==> config.mk <==
export PLATFORM = ihp-sg13g2
export DESIGN_NAME = pi_flash_window_ctrl
export DESIGN_NICKNAME = d
export VERILOG_FILES = /design/src/rtl/pi_flash_window_ctrl.sv
export SDC_FILE = /design/constraint.sdc
export NUM_CORES = 1
export LEC_CHECK = 0
export BUFFER_PORTS_ARGS = -buffer_cell sg13g2_buf_4
export CAP_MARGIN = 30
export CELL_PAD_IN_SITES_DETAIL_PLACEMENT = 0
export CELL_PAD_IN_SITES_GLOBAL_PLACEMENT = 2
export CORE_ASPECT_RATIO = 0.6
export CORE_MARGIN = 22
export CORE_UTILIZATION = 40
export DETAILED_ROUTE_END_ITERATION = 10
export PLACE_DENSITY_LB_ADDON = 0.1
export SLEW_MARGIN = 20
export SYNTH_ARGS = -nofsm -noshare
export SYNTH_HDL_FRONTEND = slang
export SYNTH_SLANG_ARGS = --single-unit
==> constraint.sdc <==
create_clock -name clk -period 4.3 [get_ports clk]
set_input_delay 0.645 -clock clk [delete_from_list [all_inputs] [get_ports clk]]
set_output_delay 0.645 -clock clk [all_outputs]
set_load 0.1 [all_outputs]
==> src/rtl/pi_flash_window_ctrl.sv <==
// PI-bus cartridge mapper: latches the ALE address, tracks the burst offset, decodes
// the runtime/boot windows and sequences the SST flash CE/OE around each PI strobe.
module pi_flash_window_ctrl #(
  parameter int unsigned SYNC_STAGES = 2,
  parameter int unsigned FLASH_AW    = 19,
  parameter int unsigned BURST_W     = 13,
  parameter int unsigned STROBE_MAX  = 8,
  parameter logic [31:0] WIN_BASE    = 32'h1EC00000,
  parameter logic [31:0] WIN_MASK    = 32'hFFF00000,
  parameter logic [31:0] BOOT_BASE   = 32'h10000000,
  parameter logic [31:0] BOOT_MASK   = 32'hFFFE0000,
  parameter logic [31:0] ZERO_BASE   = 32'h10020000,
  parameter logic [31:0] ZERO_MASK   = 32'hFFFE0000,
  parameter logic [31:0] UNLOCK_ADDR = 32'h10400400,
  parameter logic [15:0] UNLOCK_DATA = 16'h001E
) (
  input  logic                clk,
  input  logic                cold_reset,
  input  logic [15:0]         ad_in,
  input  logic                aleh,
  input  logic                alel,
  input  logic                read,
  input  logic                write,
  output logic [15:0]         ad_out,
  output logic                ad_oe,
  output logic [FLASH_AW-1:0] flash_addr,
  output logic                flash_ce,
  output logic                flash_oe,
  output logic                read_top,
  output logic                boot_mode,
  output logic [31:0]         pi_addr,
  output logic [15:0]         pi_wdata,
  output logic                wr_strobe
);

  // state  | meaning
  // IDLE   | flash deselected, waiting for a strobe inside a flash window
  // ACTIVE | CE low, CE counter running toward STROBE_MAX
  // HOLD   | CE time budget spent, CE high until the strobe ends
  typedef enum logic [1:0] {
    ST_IDLE   = 2'd0,
    ST_ACTIVE = 2'd1,
    ST_HOLD   = 2'd2
  } state_t;

  localparam logic [5:0] CE_LIMIT = 6'(STROBE_MAX);

  state_t               state, state_d;
  logic [5:0]           ce_cnt, ce_cnt_d;
  logic [SYNC_STAGES-1:0] rd_sync, wr_sync;
  logic [BURST_W-1:0]   burst;
  logic                 rs, ws, rs_next;
  logic                 rd_fall, rd_rise, wr_fall, wr_rise;
  logic                 ale_any, ale_lo, ale_hi;
  logic                 hit_run, hit_boot, hit_zero;
  logic                 wr_armed;

  assign rs      = rd_sync[SYNC_STAGES-1];
  assign ws      = wr_sync[SYNC_STAGES-1];
  assign rs_next = rd_sync[SYNC_STAGES-2];
  assign rd_fall = rs & ~rd_sync[SYNC_STAGES-2];
  assign rd_rise = ~rs & rd_sync[SYNC_STAGES-2];
  assign wr_fall = ws & ~wr_sync[SYNC_STAGES-2];
  assign wr_rise = ~ws & wr_sync[SYNC_STAGES-2];

  assign ale_any = aleh | alel;
  assign ale_lo  = alel & ~aleh;
  assign ale_hi  = alel & aleh;

  assign hit_run  = (pi_addr & WIN_MASK) == WIN_BASE;
  assign hit_boot = boot_mode && ((pi_addr & BOOT_MASK) == BOOT_BASE);
  assign hit_zero = boot_mode && ((pi_addr & ZERO_MASK) == ZERO_BASE) && !hit_boot;

  // Only the zero-fill window is ever driven back onto the AD bus.
  assign ad_out = 16'h0000;

  always_ff @(posedge clk or negedge cold_reset) begin
    if (!cold_reset) begin
      rd_sync <= '1;
      wr_sync <= '1;
    end else begin
      rd_sync <= {rd_sync[SYNC_STAGES-2:0], read};
      wr_sync <= {wr_sync[SYNC_STAGES-2:0], write};
    end
  end

  always_ff @(posedge clk or negedge cold_reset) begin
    if (!cold_reset) begin
      pi_addr    <= '0;
      burst      <= '0;
      flash_addr <= '0;
      pi_wdata   <= '0;
      wr_armed   <= 1'b0;
      wr_strobe  <= 1'b0;
      boot_mode  <= 1'b1;
      read_top   <= 1'b0;
    end else begin
      if (ale_lo) pi_addr[15:0] <= ad_in;
      if (ale_hi) pi_addr[31:16] <= ad_in;

      if (ale_lo)
        burst <= '0;
      else if (rd_rise || wr_rise)
        burst <= burst + BURST_W'(1);

      if (rd_fall || wr_fall)
        flash_addr <= pi_addr[FLASH_AW:1] + FLASH_AW'(burst);

      // A write that overlaps a read is treated as a read: no data capture, no pulse.
      if (wr_fall && rs) pi_wdata <= ad_in;
      if (wr_fall)
        wr_armed <= rs;
      else if (!rs)
        wr_armed <= 1'b0;
      wr_strobe <= wr_rise && wr_armed && rs;

      if (wr_strobe && (pi_addr == UNLOCK_ADDR) && (pi_wdata == UNLOCK_DATA))
        boot_mode <= 1'b0;

      read_top <= hit_run | hit_boot | hit_zero;
    end
  end

  always_comb begin
    state_d  = state;
    ce_cnt_d = ce_cnt;
    case (state)
      ST_IDLE: begin
        if ((hit_run || hit_boot) && (!rs || !ws)) begin
          state_d  = ST_ACTIVE;
          ce_cnt_d = '0;
        end
      end
      ST_ACTIVE: begin
        ce_cnt_d = ce_cnt + 6'd1;
        if (rs && ws)
          state_d = ST_IDLE;
        else if (ce_cnt_d >= CE_LIMIT)
          state_d = ST_HOLD;
      end
      ST_HOLD: begin
        if (rs && ws) begin
          state_d  = ST_IDLE;
          ce_cnt_d = '0;
        end
      end
      default: state_d = ST_IDLE;
    endcase
    if (ale_any) state_d = ST_IDLE;
    if (ale_hi) ce_cnt_d = '0;
  end

  // Outputs are registered from the next state so they change together with it.
  always_ff @(posedge clk or negedge cold_reset) begin
    if (!cold_reset) begin
      state    <= ST_IDLE;
      ce_cnt   <= '0;
      flash_ce <= 1'b1;
      flash_oe <= 1'b1;
      ad_oe    <= 1'b0;
    end else begin
      state    <= state_d;
      ce_cnt   <= ce_cnt_d;
      flash_ce <= (state_d != ST_ACTIVE);
      flash_oe <= (state_d == ST_IDLE) || rs_next;
      ad_oe    <= !ale_any && hit_zero && !rs;
    end
  end

endmodule

# ---- Word-level counts from Yosys, hierarchy flattened
# Cells that the tools add are included.
# W data, S select, Z words.
dict set report classes {
  muxes 14
  order_cmp 1
  bitwise 14
  n_reduce_logical 26
  eq_ne 11
  add_sub_neg 3
}
# op n
set ops {}
lappend ops {{$eq A32 B29 Y1 const B} 1}
lappend ops {{$eq A15 B12 Y1 const B} 2}
lappend ops {{$mux W13} 2}
lappend ops {{$add A19 B13 Y19} 1}
lappend ops {{$mux W6} 3}
lappend ops {{$pmux W6 S3} 1}
lappend ops {{$eq A16 B5 Y1 const B} 1}
lappend ops {{$add A13 B1 Y13 const B} 1}
lappend ops {{$eq A12 B9 Y1 const B} 1}
lappend ops {{$logic_and A1 B1 Y1} 12}
lappend ops {{$mux W2} 5}
lappend ops {{$add A6 B1 Y6 const B} 1}
lappend ops {{$and A1 B1 Y1} 6}
lappend ops {{$ge A6 B4 Y1 const B} 1}
lappend ops {{$ne A3 B3 Y1 const B} 2}
lappend ops {{$pmux W2 S3} 1}
lappend ops {{$logic_or A1 B1 Y1} 5}
lappend ops {{$not A1 Y1} 5}
lappend ops {{$logic_not A1 Y1} 4}
lappend ops {{$logic_not A2 Y1} 2}
lappend ops {{$ne A2 B1 Y1 const B} 2}
lappend ops {{$reduce_bool A4 Y1} 1}
lappend ops {{$or A1 B1 Y1} 3}
lappend ops {{$reduce_and A3 Y1} 1}
lappend ops {{4 further kinds} 5}
dict set report word_totals {
  input_bits 22
  word_cells 85
  ff_bits 99
}

# ---- Depth between registers and ports, before layout
# Gate-level depths: netlist of the first run.
dict set report logic_depth {
  depth_word 9
  mapped_depth 11
}

# ---- Worst setup path after synthesis of the first run
# No wires, ideal clock.
dict set report synth_timing {
  kind {register -> register}
  from {reg pi_addr[5]}
  to {reg flash_addr[18]}
  setup_ns 0.126
  n_path_buf 2
  arrival_time_ns 1.779
  slack_ns 2.395
  path_stages_with_launch 11
  path_cell_list {dfrbpq_1 -> buf_16 -> xnor2_1 -> nor4_2 -> and2_1 -> a221oi_1 -> buf_4 -> o21ai_1 -> nand4_1 -> xnor2_1 -> mux2_1}
}
dict set report synth_between {
  elab_chain_cells 1
}
# element line
set synth_lines {}
lappend synth_lines {{start: declaration} 31} ;# output logic [31:0] pi_addr,
lappend synth_lines {{start signal: assignment} 98} ;# if (ale_lo) pi_addr[15:0] <= ad_in;
lappend synth_lines {{$add A19 B13 Y19} 107} ;# flash_addr <= pi_addr[FLASH_AW:1] + FLASH_AW'(burst);
lappend synth_lines {{end signal: assignment} 107}
lappend synth_lines {{end: declaration} 26} ;# output logic [FLASH_AW-1:0] flash_addr,
# No other way between the ends.
# A chain may end at the register's enable or synchronous reset.

# ---- Worst setup path in the final report of the first run
dict set report layout_timing {
  from {reg pi_addr[1]}
  to {reg flash_addr[18]}
}
# The elaborated chain is that of the path after synthesis.

==> run metrics, run 1 <==
outcome finished, violations left; violated checks max-fanout violations; share of cells above drive strength 1 0.190; CP endpoint flash_addr[18]$_DFFE_PN0P_; leakage 756 nW; Fmax achieved 0.510 GHz; GRT Util Overall 0.0684; combinational fraction of design power 0.249; post-synthesis register bit count just under 100; Final Max Tran Viols 0; Residual DRC 0; vias per cell 5.88; drt total wl 19300 µm; Max Clock Skew 8.23 ps; H-tree Lvls 4; Min-Delay Path Class flop to flop; Worst setup SP type flop; Worst path depth 8; fin cells 606; Port Buffers 94; Die H 160 µm; R2R Path End flash_addr[18]$_DFFE_PN0P_; Final period util 0.456; Cell variety after synth 34; Sequential Power Share 0.477; worst vdd ir 0.00465 V; Slowest cell on crit path a221oi_1; ant diodes 0; sw power ~0.94 mW; Post-layout nets 617; post_cts resized 0; Gate Count Post-Synth 486; unrepaired setup endpoints after global routing no; CTS sink cnt 99; Post-CTS Hold Buffers 0; pin count of the biggest net entering global routing 17; slowest stage delay, CP between 300 and 400 ps; commonest non-fill, non-tap cell in the layout dfrbpq_1; Worst-Margin Slew between 400 and 500 ps; Clock Latency Late Sink 300 ps; Clock Tree Buf Depth 2; GPL Wtd Cong 0.535; Max Cap Viol 0; drt pass-1 iters 4; max-fanout violation count 1; # Taps 0; synthesized area per cell approximately 19 µm²; Placement Rows 30; number of global-route vias before repair approximately 3900; Metal4 wire len 26 µm; Final Setup Violations 0; critical path peak fanout 7; total CTS buffers 17; pwr dens 283 mW/mm²; IO Pins 111; Buf+Inv Stages, Crit Path 0; Syn-to-layout area delta 21.9%; routed len/inst 31.8 µm; Crit path max-delay family compound AO/OA/AOI/OAI gates; Reg-to-Reg Start pi_addr[1]$_DFFE_PN0P_; CP cell instances a21o_1, a21oi_2, a22oi_1, a221oi_1, o21ai_1, nand4_1, xnor2_1, mux2_1; CP startpoint pi_addr[1]$_DFFE_PN0P_; vias post-DR between 3000 and 4000; Warnings, synthesis 1; Total Die Area 0.0382 mm²; setup bufs post-CTS 0; CTS clk-pin slew, worst paths ~30 ps; R2R depth 8; max_slew headroom 0.818; Crit. End Element flop; largest area contributor in the synthesized netlist dfrbpq_1; gr ovfl total 0; first-pass GRT wire length 29200 µm; Setup Crit Path Kind flop to flop; total core area 0.0219 mm²; dominant cells by area after synthesis dfrbpq_1, mux2_1, o21ai_1; 1st-iter DRT viols around 110; top cell type's share of synthesized area 0.537; die width 238 µm; post-detail-place hpwl approximately 16000 µm; Post-Syn Area ~0.009 mm²; initial antenna violation count 0; Worst Path Arrival approximately 2100 ps; Placed Cells between 500 and 600; post-route ant nets 0; switching share of power 0.300; most frequent cells in the layout dfrbpq_1, buf_4, mux2_1; CTS tree built; initial core utilization 0.412; Int Power 2.18 mW; Metal3 WL between 9000 and 10000 µm; Metal2 wire length ~9500 µm; flop2flop setup slack 2340 ps; Fin Setup TNS 0 ps; WP data required 4470 ps; Seq/Total Area, Yosys 0.537; clock period minus worst slack ~2000 ps; Hold Vio Cnt, Final 0; Root Buffer buf_8; Clock power frac 0.274; Core Util, Final 0.502
cell usage after synthesis:
cell      number
nand2_1       48
nor2b_1        5
nor4_2         1
or3_1          2
a21oi_1       15
a21o_1         3
buf_8          4
o21ai_1       40
nand2b_1       2
nor2_1        36
a21oi_2        1
nand3_1       13
nand3b_1       1
or3_2          1
dfrbpq_1      99
a221oi_1       2
and4_1         2
nor3_1        12
nor3_2         1
and2_1         9
or2_1          2
nand4_1        7
xor2_1        16
buf_16         2
a22oi_1        6
buf_4          3
and3_1         4
buf_1         33
buf_2         10
nor4_1        10
xnor2_1       24
inv_1         20
tielo          1
mux2_1        51
flip-flops by register name, indices dropped and copies added (netlist names), 2 cells and up:
name,count
state,2
burst,13
ce_cnt,6
pi_addr,32
rd_sync,2
pi_wdata,16
wr_sync,2
flash_addr,19
power groups by stage:
stage | Sequential (mW) | Combinational, mW | Clock [mW]
floorplan | 1.86 | 0.209 | 0
global placement | 1.50 | 0.786 | 0
detailed placement | 1.50 | 0.786 | 0
CTS | 1.49 | 0.787 | 0.872
global route | 1.50 | 0.811 | 0.909
finish | 1.49 | 0.777 | 0.854
how the worst min path moves through the flow:
stage	from	end	slack [ps]	depth (start not counted)
2_1_floorplan	wr_sync[0]$_DFF_PN1_	wr_sync[1]$_DFF_PN1_	210	0
3_3_place_gp	wr_sync[0]$_DFF_PN1_	wr_sync[1]$_DFF_PN1_	230	0
3_5_place_dp	wr_sync[0]$_DFF_PN1_	wr_sync[1]$_DFF_PN1_	240	0
4_1_cts	wr_sync[0]$_DFF_PN1_	wr_sync[1]$_DFF_PN1_	240	0
5_1_grt	wr_sync[0]$_DFF_PN1_	wr_sync[1]$_DFF_PN1_	250	0
6_report	wr_sync[0]$_DFF_PN1_	wr_sync[1]$_DFF_PN1_	240	0
kinds of logic after synthesis:
group,synth area share
buf+inv,0.0739
other cells,0.000804
flops,0.537
simple gates,0.150
compound gates,0.0715
xor+xnor,0.0643
mux,0.102
layout make-up:
cell class,instances,area [µm²]
fill,1264,10900
sequential,99,4850
multi-input combinational,314,3510
timing repair buffer,127,1600
clock buffer,17,749
tie,16,116
inverter,20,109
clock inverter,13,70.8
metrics by stage:
| step | setup slack, ps | hold slack (ps) | cell area, µm² | power [mW] |
|---|---|---|---|---|
| after detailed placement | 2240 | 236 | 10200 | 2.29 |
| after CTS | 2300 | 242 | 11000 | 3.15 |
| after global routing | 2150 | 249 | 11000 | 3.22 |
| after global placement | 2270 | 229 | 10200 | 2.28 |
| final | 2340 | 244 | 11000 | 3.12 |
| after floorplan | 2390 | 212 | 9140 | 2.06 |
layer usage:
| layer | global-route usage | vias to the layer above | share of wire |
|---|---|---|---|
| Metal5 | 0 | - | 0 |
| Metal3 | 0.123 | 6 | 0.50 |
| Metal4 | 0 | 0 | 0.0013 |
| Metal1 | - | 1913 | - |
| Metal2 | 0.153 | 1644 | 0.49 |
(Power assumes the default switching activity.)
==> run 2, diff against run 1 <==
--- a/config.mk
+++ b/config.mk
@@ -11,7 +11,7 @@
 export CELL_PAD_IN_SITES_GLOBAL_PLACEMENT = 2
 export CORE_ASPECT_RATIO = 0.6
 export CORE_MARGIN = 22
-export CORE_UTILIZATION = 40
+export CORE_UTILIZATION = 37
 export DETAILED_ROUTE_END_ITERATION = 10
 export PLACE_DENSITY_LB_ADDON = 0.1
 export SLEW_MARGIN = 20
==> constraint.sdc (replaced) <==
create_clock -name clk -period 1.9 [get_ports clk]
set_input_delay 0.285 -clock clk [delete_from_list [all_inputs] [get_ports clk]]
set_output_delay 0.285 -clock clk [all_outputs]
set_load 0.1 [all_outputs]
==> run metrics, run 2 (synthesized netlist as in run 1, its figures left out) <==
post_cts resized 0 (unchanged); pwr dens 638 mW/mm² (was 283 mW/mm²); Post-CTS Hold Buffers 0 (unchanged); CTS tree built (unchanged); Core Util, Final 0.469 (was 0.502); Biggest register pi_addr (unchanged); vias post-DR 3597 (was 3563); # Taps 0 (unchanged); Clock Latency Late Sink 300 ps (about the same); Worst Path Arrival 1810 ps (was 2130 ps); Final Setup Violations 0 (unchanged); total power 7.06 mW (was 3.12 mW); Die H 165 µm (was 160 µm); Final Hold Slack 109 ps (was 244 ps); most frequent cells in the layout dfrbpq_1, buf_4, mux2_1 (unchanged); CTS sink cnt 99 (unchanged); setup bufs post-CTS 0 (unchanged); critical path peak fanout 6 (was 7); CTS clk-pin slew, worst paths 30 ps (about the same); total core area 0.0236 mm² (was 0.0219 mm²); GPL Wtd Cong 0.528 (was 0.535); Residual DRC 0 (unchanged); Placed Area 0.0102 mm² (about the same); Max Clock Skew 4.97 ps (was 8.23 ps); Clock Tree Buf Depth 2 (unchanged); Syn-to-layout area delta 22.5% (was 21.9%); H-tree Lvls 4 (unchanged); Crit. End Element flop (unchanged); final instance area 0.0111 mm² (was 0.0110 mm²); pin count of the biggest net entering global routing 17 (unchanged); worst vdd ir 0.00922 V (was 0.00465 V); Fin Setup TNS 0 ps (unchanged); Placed Cells 582 (was 576); Root Buffer buf_8 (unchanged); ant diodes 0 (unchanged); Final period util 0.860 (was 0.456); fill cell count 1382 (was 1264); max FFs per register 32 (unchanged); pre-CTS setup slack 231 ps (was 2240 ps); Max Cap Viol 0 (unchanged); Placement Rows 31 (was 30); post-route ant nets 0 (unchanged); post-detail-place hpwl 15700 µm (about the same); Setup Crit Path Kind flop to flop (unchanged); total CTS buffers 17 (unchanged); Worst-Margin Slew 295 ps (was 455 ps); outcome finished, violations left (unchanged); 1st-iter DRT viols 150 (was 108); Port Buffers 94 (unchanged); Post-layout nets 623 (was 617); share of cells above drive strength 1 0.199 (was 0.190); first-pass GRT wire length 29300 µm (was 29200 µm); GRT Util Overall 0.0649 (was 0.0684); routed len/inst 31.8 µm (about the same); max_slew headroom 0.882 (was 0.818); initial antenna violation count 0 (unchanged); setup slack after layout 265 ps (was 2340 ps); die width 246 µm (was 238 µm); Min-Delay Path Class input port to flop (was flop to flop); violated checks max-fanout violations (unchanged); drt pass-1 iters 4 (unchanged); Hold Vio Cnt, Final 0 (unchanged); clock period minus worst slack 1630 ps (was 1960 ps); initial core utilization 0.382 (was 0.412); vias per cell 5.88 (about the same); number of global-route vias before repair 3997 (was 3889); unrepaired setup endpoints after global routing no (unchanged); gr ovfl total 0 (unchanged); max-fanout violation count 1 (unchanged); Total Die Area 0.0405 mm² (was 0.0382 mm²); drt total wl 19500 µm (was 19300 µm); leakage 859 nW (was 756 nW); fin cells 612 (was 606); IO Pins 111 (unchanged); Worst setup SP type flop (unchanged); Fmax achieved 0.612 GHz (was 0.510 GHz); commonest non-fill, non-tap cell in the layout dfrbpq_1 (unchanged); WP data required 2080 ps (was 4470 ps); largest registers pi_addr (32), flash_addr (19), pi_wdata (16) (unchanged); Final Max Tran Viols 0 (unchanged)
-- run 2: cell types whose count changed in the layout (fill, tap and decap cells not counted) --
cell / change
buf_2: +5
buf_4: +1
dfrbpq_1: -1
dfrbpq_2: +1
-- run 2: path summary, 6_finish.rpt --
kind                                            from                    endpoint  slack [ps]  depth (start not counted)
min in group asynchronous                 cold_reset             ad_oe$_DFF_PN0_         210                          1
max in group asynchronous                 cold_reset  flash_addr[16]$_DFFE_PN0P_        1140                          3
worst min register to register  wr_sync[0]$_DFF_PN1_        wr_sync[1]$_DFF_PN1_         240                          0
worst max register to register  burst[4]$_DFFE_PN0P_  flash_addr[18]$_DFFE_PN0P_         270                          8
worst min-delay path                            read        rd_sync[0]$_DFF_PN1_         110                          2
worst max-delay path            burst[4]$_DFFE_PN0P_  flash_addr[18]$_DFFE_PN0P_         270                          8
-- run 2: per-layer routing --
layer	wire length (µm)	vias up	track usage
Metal5	0	-	0
Metal4	75	0	0
Metal3	9470	19	0.114
Metal2	9930	1649	0.151
Metal1	-	1929	-
-- run 2: area by class of cell --
type / instances / area, µm² / share of cell area
Clock buffer: 17 / 749 / 0.0677
Tie cell: 16 / 116 / 0.0105
Inverter: 20 / 109 / 0.00984
Clock inverter: 13 / 70.8 / 0.00639
Multi-Input combinational cell: 314 / 3510 / 0.317
Timing Repair Buffer: 133 / 1660 / 0.150
Sequential cell: 99 / 4850 / 0.438
-- run 2: worst max-delay path, cell delays in order (launching register included) --
cell and delay (ps):
dfrbpq_1 260, xnor2_1 150, nor4_2 190, and2_1 140
a221oi_1 110, o21ai_1 250, nand4_1 180, xnor2_1 120
mux2_1 110
-- run 2: power by group --
| part | total (mW) | internal (mW) | switching, mW |
|---|---|---|---|
| clock | 1.93 | 1.28 | 0.651 |
| combinational | 1.76 | 0.498 | 1.27 |
| sequential | 3.36 | 3.16 | 0.200 |
==> run 3, diff against run 2 <==
--- a/config.mk
+++ b/config.mk
@@ -14,7 +14,7 @@
 export CORE_UTILIZATION = 37
 export DETAILED_ROUTE_END_ITERATION = 10
 export PLACE_DENSITY_LB_ADDON = 0.1
-export SLEW_MARGIN = 20
 export SYNTH_ARGS = -nofsm -noshare
 export SYNTH_HDL_FRONTEND = slang
 export SYNTH_SLANG_ARGS = --single-unit
+export TNS_END_PERCENT = 10
==> constraint.sdc (replaced) <==
create_clock -name clk -period 1.9 [get_ports clk]
set_input_delay 0.095 -clock clk [delete_from_list [all_inputs] [get_ports clk]]
set_output_delay 0.095 -clock clk [all_outputs]
set_load 0.1 [all_outputs]
==> run metrics, run 3 (synthesized netlist as in run 1, its figures left out) <==
outcome finished, violations left (unchanged); violated checks max-fanout violations (unchanged); Biggest register pi_addr (unchanged); number of global-route vias before repair 4041 (was 3997); Residual DRC 0 (unchanged); CTS tree built (unchanged); Metal4 wire len 105 µm (was 75 µm); Min-Delay Path Class input port to flop (unchanged); Max Clock Skew 7.71 ps (was 4.97 ps); Post-layout nets 646 (was 623); GPL Wtd Cong 0.527 (was 0.528); pwr dens 621 mW/mm² (was 638 mW/mm²); sw power 2.12 mW (about the same); combinational fraction of design power 0.254 (was 0.250); max_slew headroom 0.880 (was 0.882); Final period util 0.890 (was 0.860); CTS sink cnt 99 (unchanged); IO Pins 111 (unchanged); hold depth 3 (was 2); WP data required 2080 ps (about the same); Max Cap Viol 0 (unchanged); Clock Tree Buf Depth 2 (unchanged); setup bufs post-CTS 0 (unchanged); R2R Path End flash_addr[18]$_DFFE_PN0P_ (unchanged); max-fanout violation count 1 (unchanged); Reg-to-Reg Start burst[4]$_DFFE_PN0P_ (unchanged); largest registers pi_addr (32), flash_addr (19), pi_wdata (16) (unchanged); gr ovfl total 0 (unchanged); # Taps 0 (unchanged); Setup Crit Path Kind flop to flop (unchanged); first-pass GRT wire length 30100 µm (was 29300 µm); R2R depth 8 (unchanged); Port Buffers 94 (unchanged); Sequential Power Share 0.473 (was 0.476); most frequent cells in the layout dfrbpq_1, buf_4, mux2_1 (unchanged); Worst Hold End state[1]$_DFF_PN0_ (was rd_sync[0]$_DFF_PN1_); routed len/inst 31.6 µm (was 31.8 µm); Clock Latency Late Sink 300 ps (about the same); Syn-to-layout area delta 26.4% (was 22.5%); Fin Setup TNS 0 ps (unchanged); drt pass-1 iters 4 (unchanged); initial antenna violation count 0 (unchanged); Clock power frac 0.273 (was 0.274); critical path peak fanout 6 (unchanged); H-tree Lvls 4 (unchanged); Metal2 wire length 10100 µm (was 9930 µm); Int Power 4.96 mW (was 4.94 mW); Final Setup Violations 0 (unchanged); commonest non-fill, non-tap cell in the layout dfrbpq_1 (unchanged); fill cell count 1358 (was 1382); hold path startpoint aleh (was read); Worst Path Arrival 1870 ps (was 1810 ps); post_cts resized 0 (unchanged); share of cells above drive strength 1 0.184 (was 0.199); post-route ant nets 0 (unchanged); Top Layer Used Metal4 (unchanged); unrepaired setup endpoints after global routing no (unchanged); initial core utilization 0.382 (unchanged); ant diodes 0 (unchanged); pin count of the biggest net entering global routing 17 (unchanged); 1st-iter DRT viols 170 (was 150); vias post-DR 3703 (was 3597); clock period minus worst slack 1690 ps (was 1630 ps); max FFs per register 32 (unchanged); leakage 844 nW (was 859 nW); worst vdd ir 0.00543 V (was 0.00922 V); total CTS buffers 17 (unchanged); post-detail-place hpwl 16300 µm (was 15700 µm); drt total wl 20100 µm (was 19500 µm); Root Buffer buf_8 (unchanged); die width 246 µm (unchanged); Metal3 WL 9850 µm (was 9470 µm); Crit. End Element flop (unchanged); Worst setup SP type flop (unchanged); total core area 0.0236 mm² (unchanged); CTS clk-pin slew, worst paths 30 ps (about the same); GRT Util Overall 0.0675 (was 0.0649); switching share of power 0.300 (about the same); flop2flop setup slack 210 ps (was 270 ps); Final Hold Slack 61.8 ps (was 109 ps); Die H 165 µm (unchanged); Final Max Tran Viols 0 (unchanged); Total Die Area 0.0405 mm² (unchanged); Worst-Margin Slew 302 ps (was 295 ps); Hold Vio Cnt, Final 0 (unchanged); vias per cell 5.83 (was 5.88); Fmax achieved 0.591 GHz (was 0.612 GHz); Post-CTS Hold Buffers 19 (was 0); Placement Rows 31 (unchanged)
[run 3: worst max-delay path, cell delays in order (launching register included)]
cell      delay, ps
dfrbpq_1        250
xnor2_1         140
nor4_2          200
and2_1          140
a221oi_1        130
o21ai_1         270
nand4_1         200
xnor2_1         130
mux2_1          120
[run 3: how the worst max path moves through the flow]
stage	slack, ps	startpoint	depth (start not counted)	end
after floorplan	20	pi_addr[1]$_DFFE_PN0P_	10	flash_addr[18]$_DFFE_PN0P_
after global placement	290	burst[4]$_DFFE_PN0P_	8	flash_addr[18]$_DFFE_PN0P_
after detailed placement	200	burst[4]$_DFFE_PN0P_	8	flash_addr[18]$_DFFE_PN0P_
after CTS	180	burst[4]$_DFFE_PN0P_	8	flash_addr[18]$_DFFE_PN0P_
after global routing	40	burst[4]$_DFFE_PN0P_	8	flash_addr[18]$_DFFE_PN0P_
final	210	burst[4]$_DFFE_PN0P_	8	flash_addr[18]$_DFFE_PN0P_
[run 3: routing by layer]
metal,GRT usage,up-vias
Metal3,0.118,26
Metal1,-,1984
Metal5,0,-
Metal4,0,0
Metal2,0.157,1693
[run 3: final cells by class]
class	count	area, µm²	share of cell area
timing repair buffer	156	2010	0.176
tie	16	116	0.0102
clock inverter	13	70.8	0.00620
multi-input combinational	314	3510	0.307
clock buffer	17	749	0.0656
inverter	20	109	0.00954
sequential	99	4850	0.425
[run 3: power groups by stage]
stage,registers [mW],clock network (mW),logic (mW)
4_1_cts,3.36,1.97,1.82
2_1_floorplan,4.20,0,0.472
5_1_grt,3.39,2.04,1.89
6_report,3.35,1.94,1.80
3_3_place_gp,3.38,0,1.80
3_5_place_dp,3.38,0,1.80
[run 3: stage by stage]
step            util  instances  instance area [µm²]  power, mW  worst slack (ps)
2_1_floorplan      -        501                 9140       4.67              20.2
3_3_place_gp   0.434        584                10300       5.17               293
3_5_place_dp   0.434        584                10300       5.18               196
4_1_cts        0.482        633                11400       7.15               176
5_1_grt        0.483        635                11400       7.32              40.9
6_report       0.483        635                11400       7.09               209
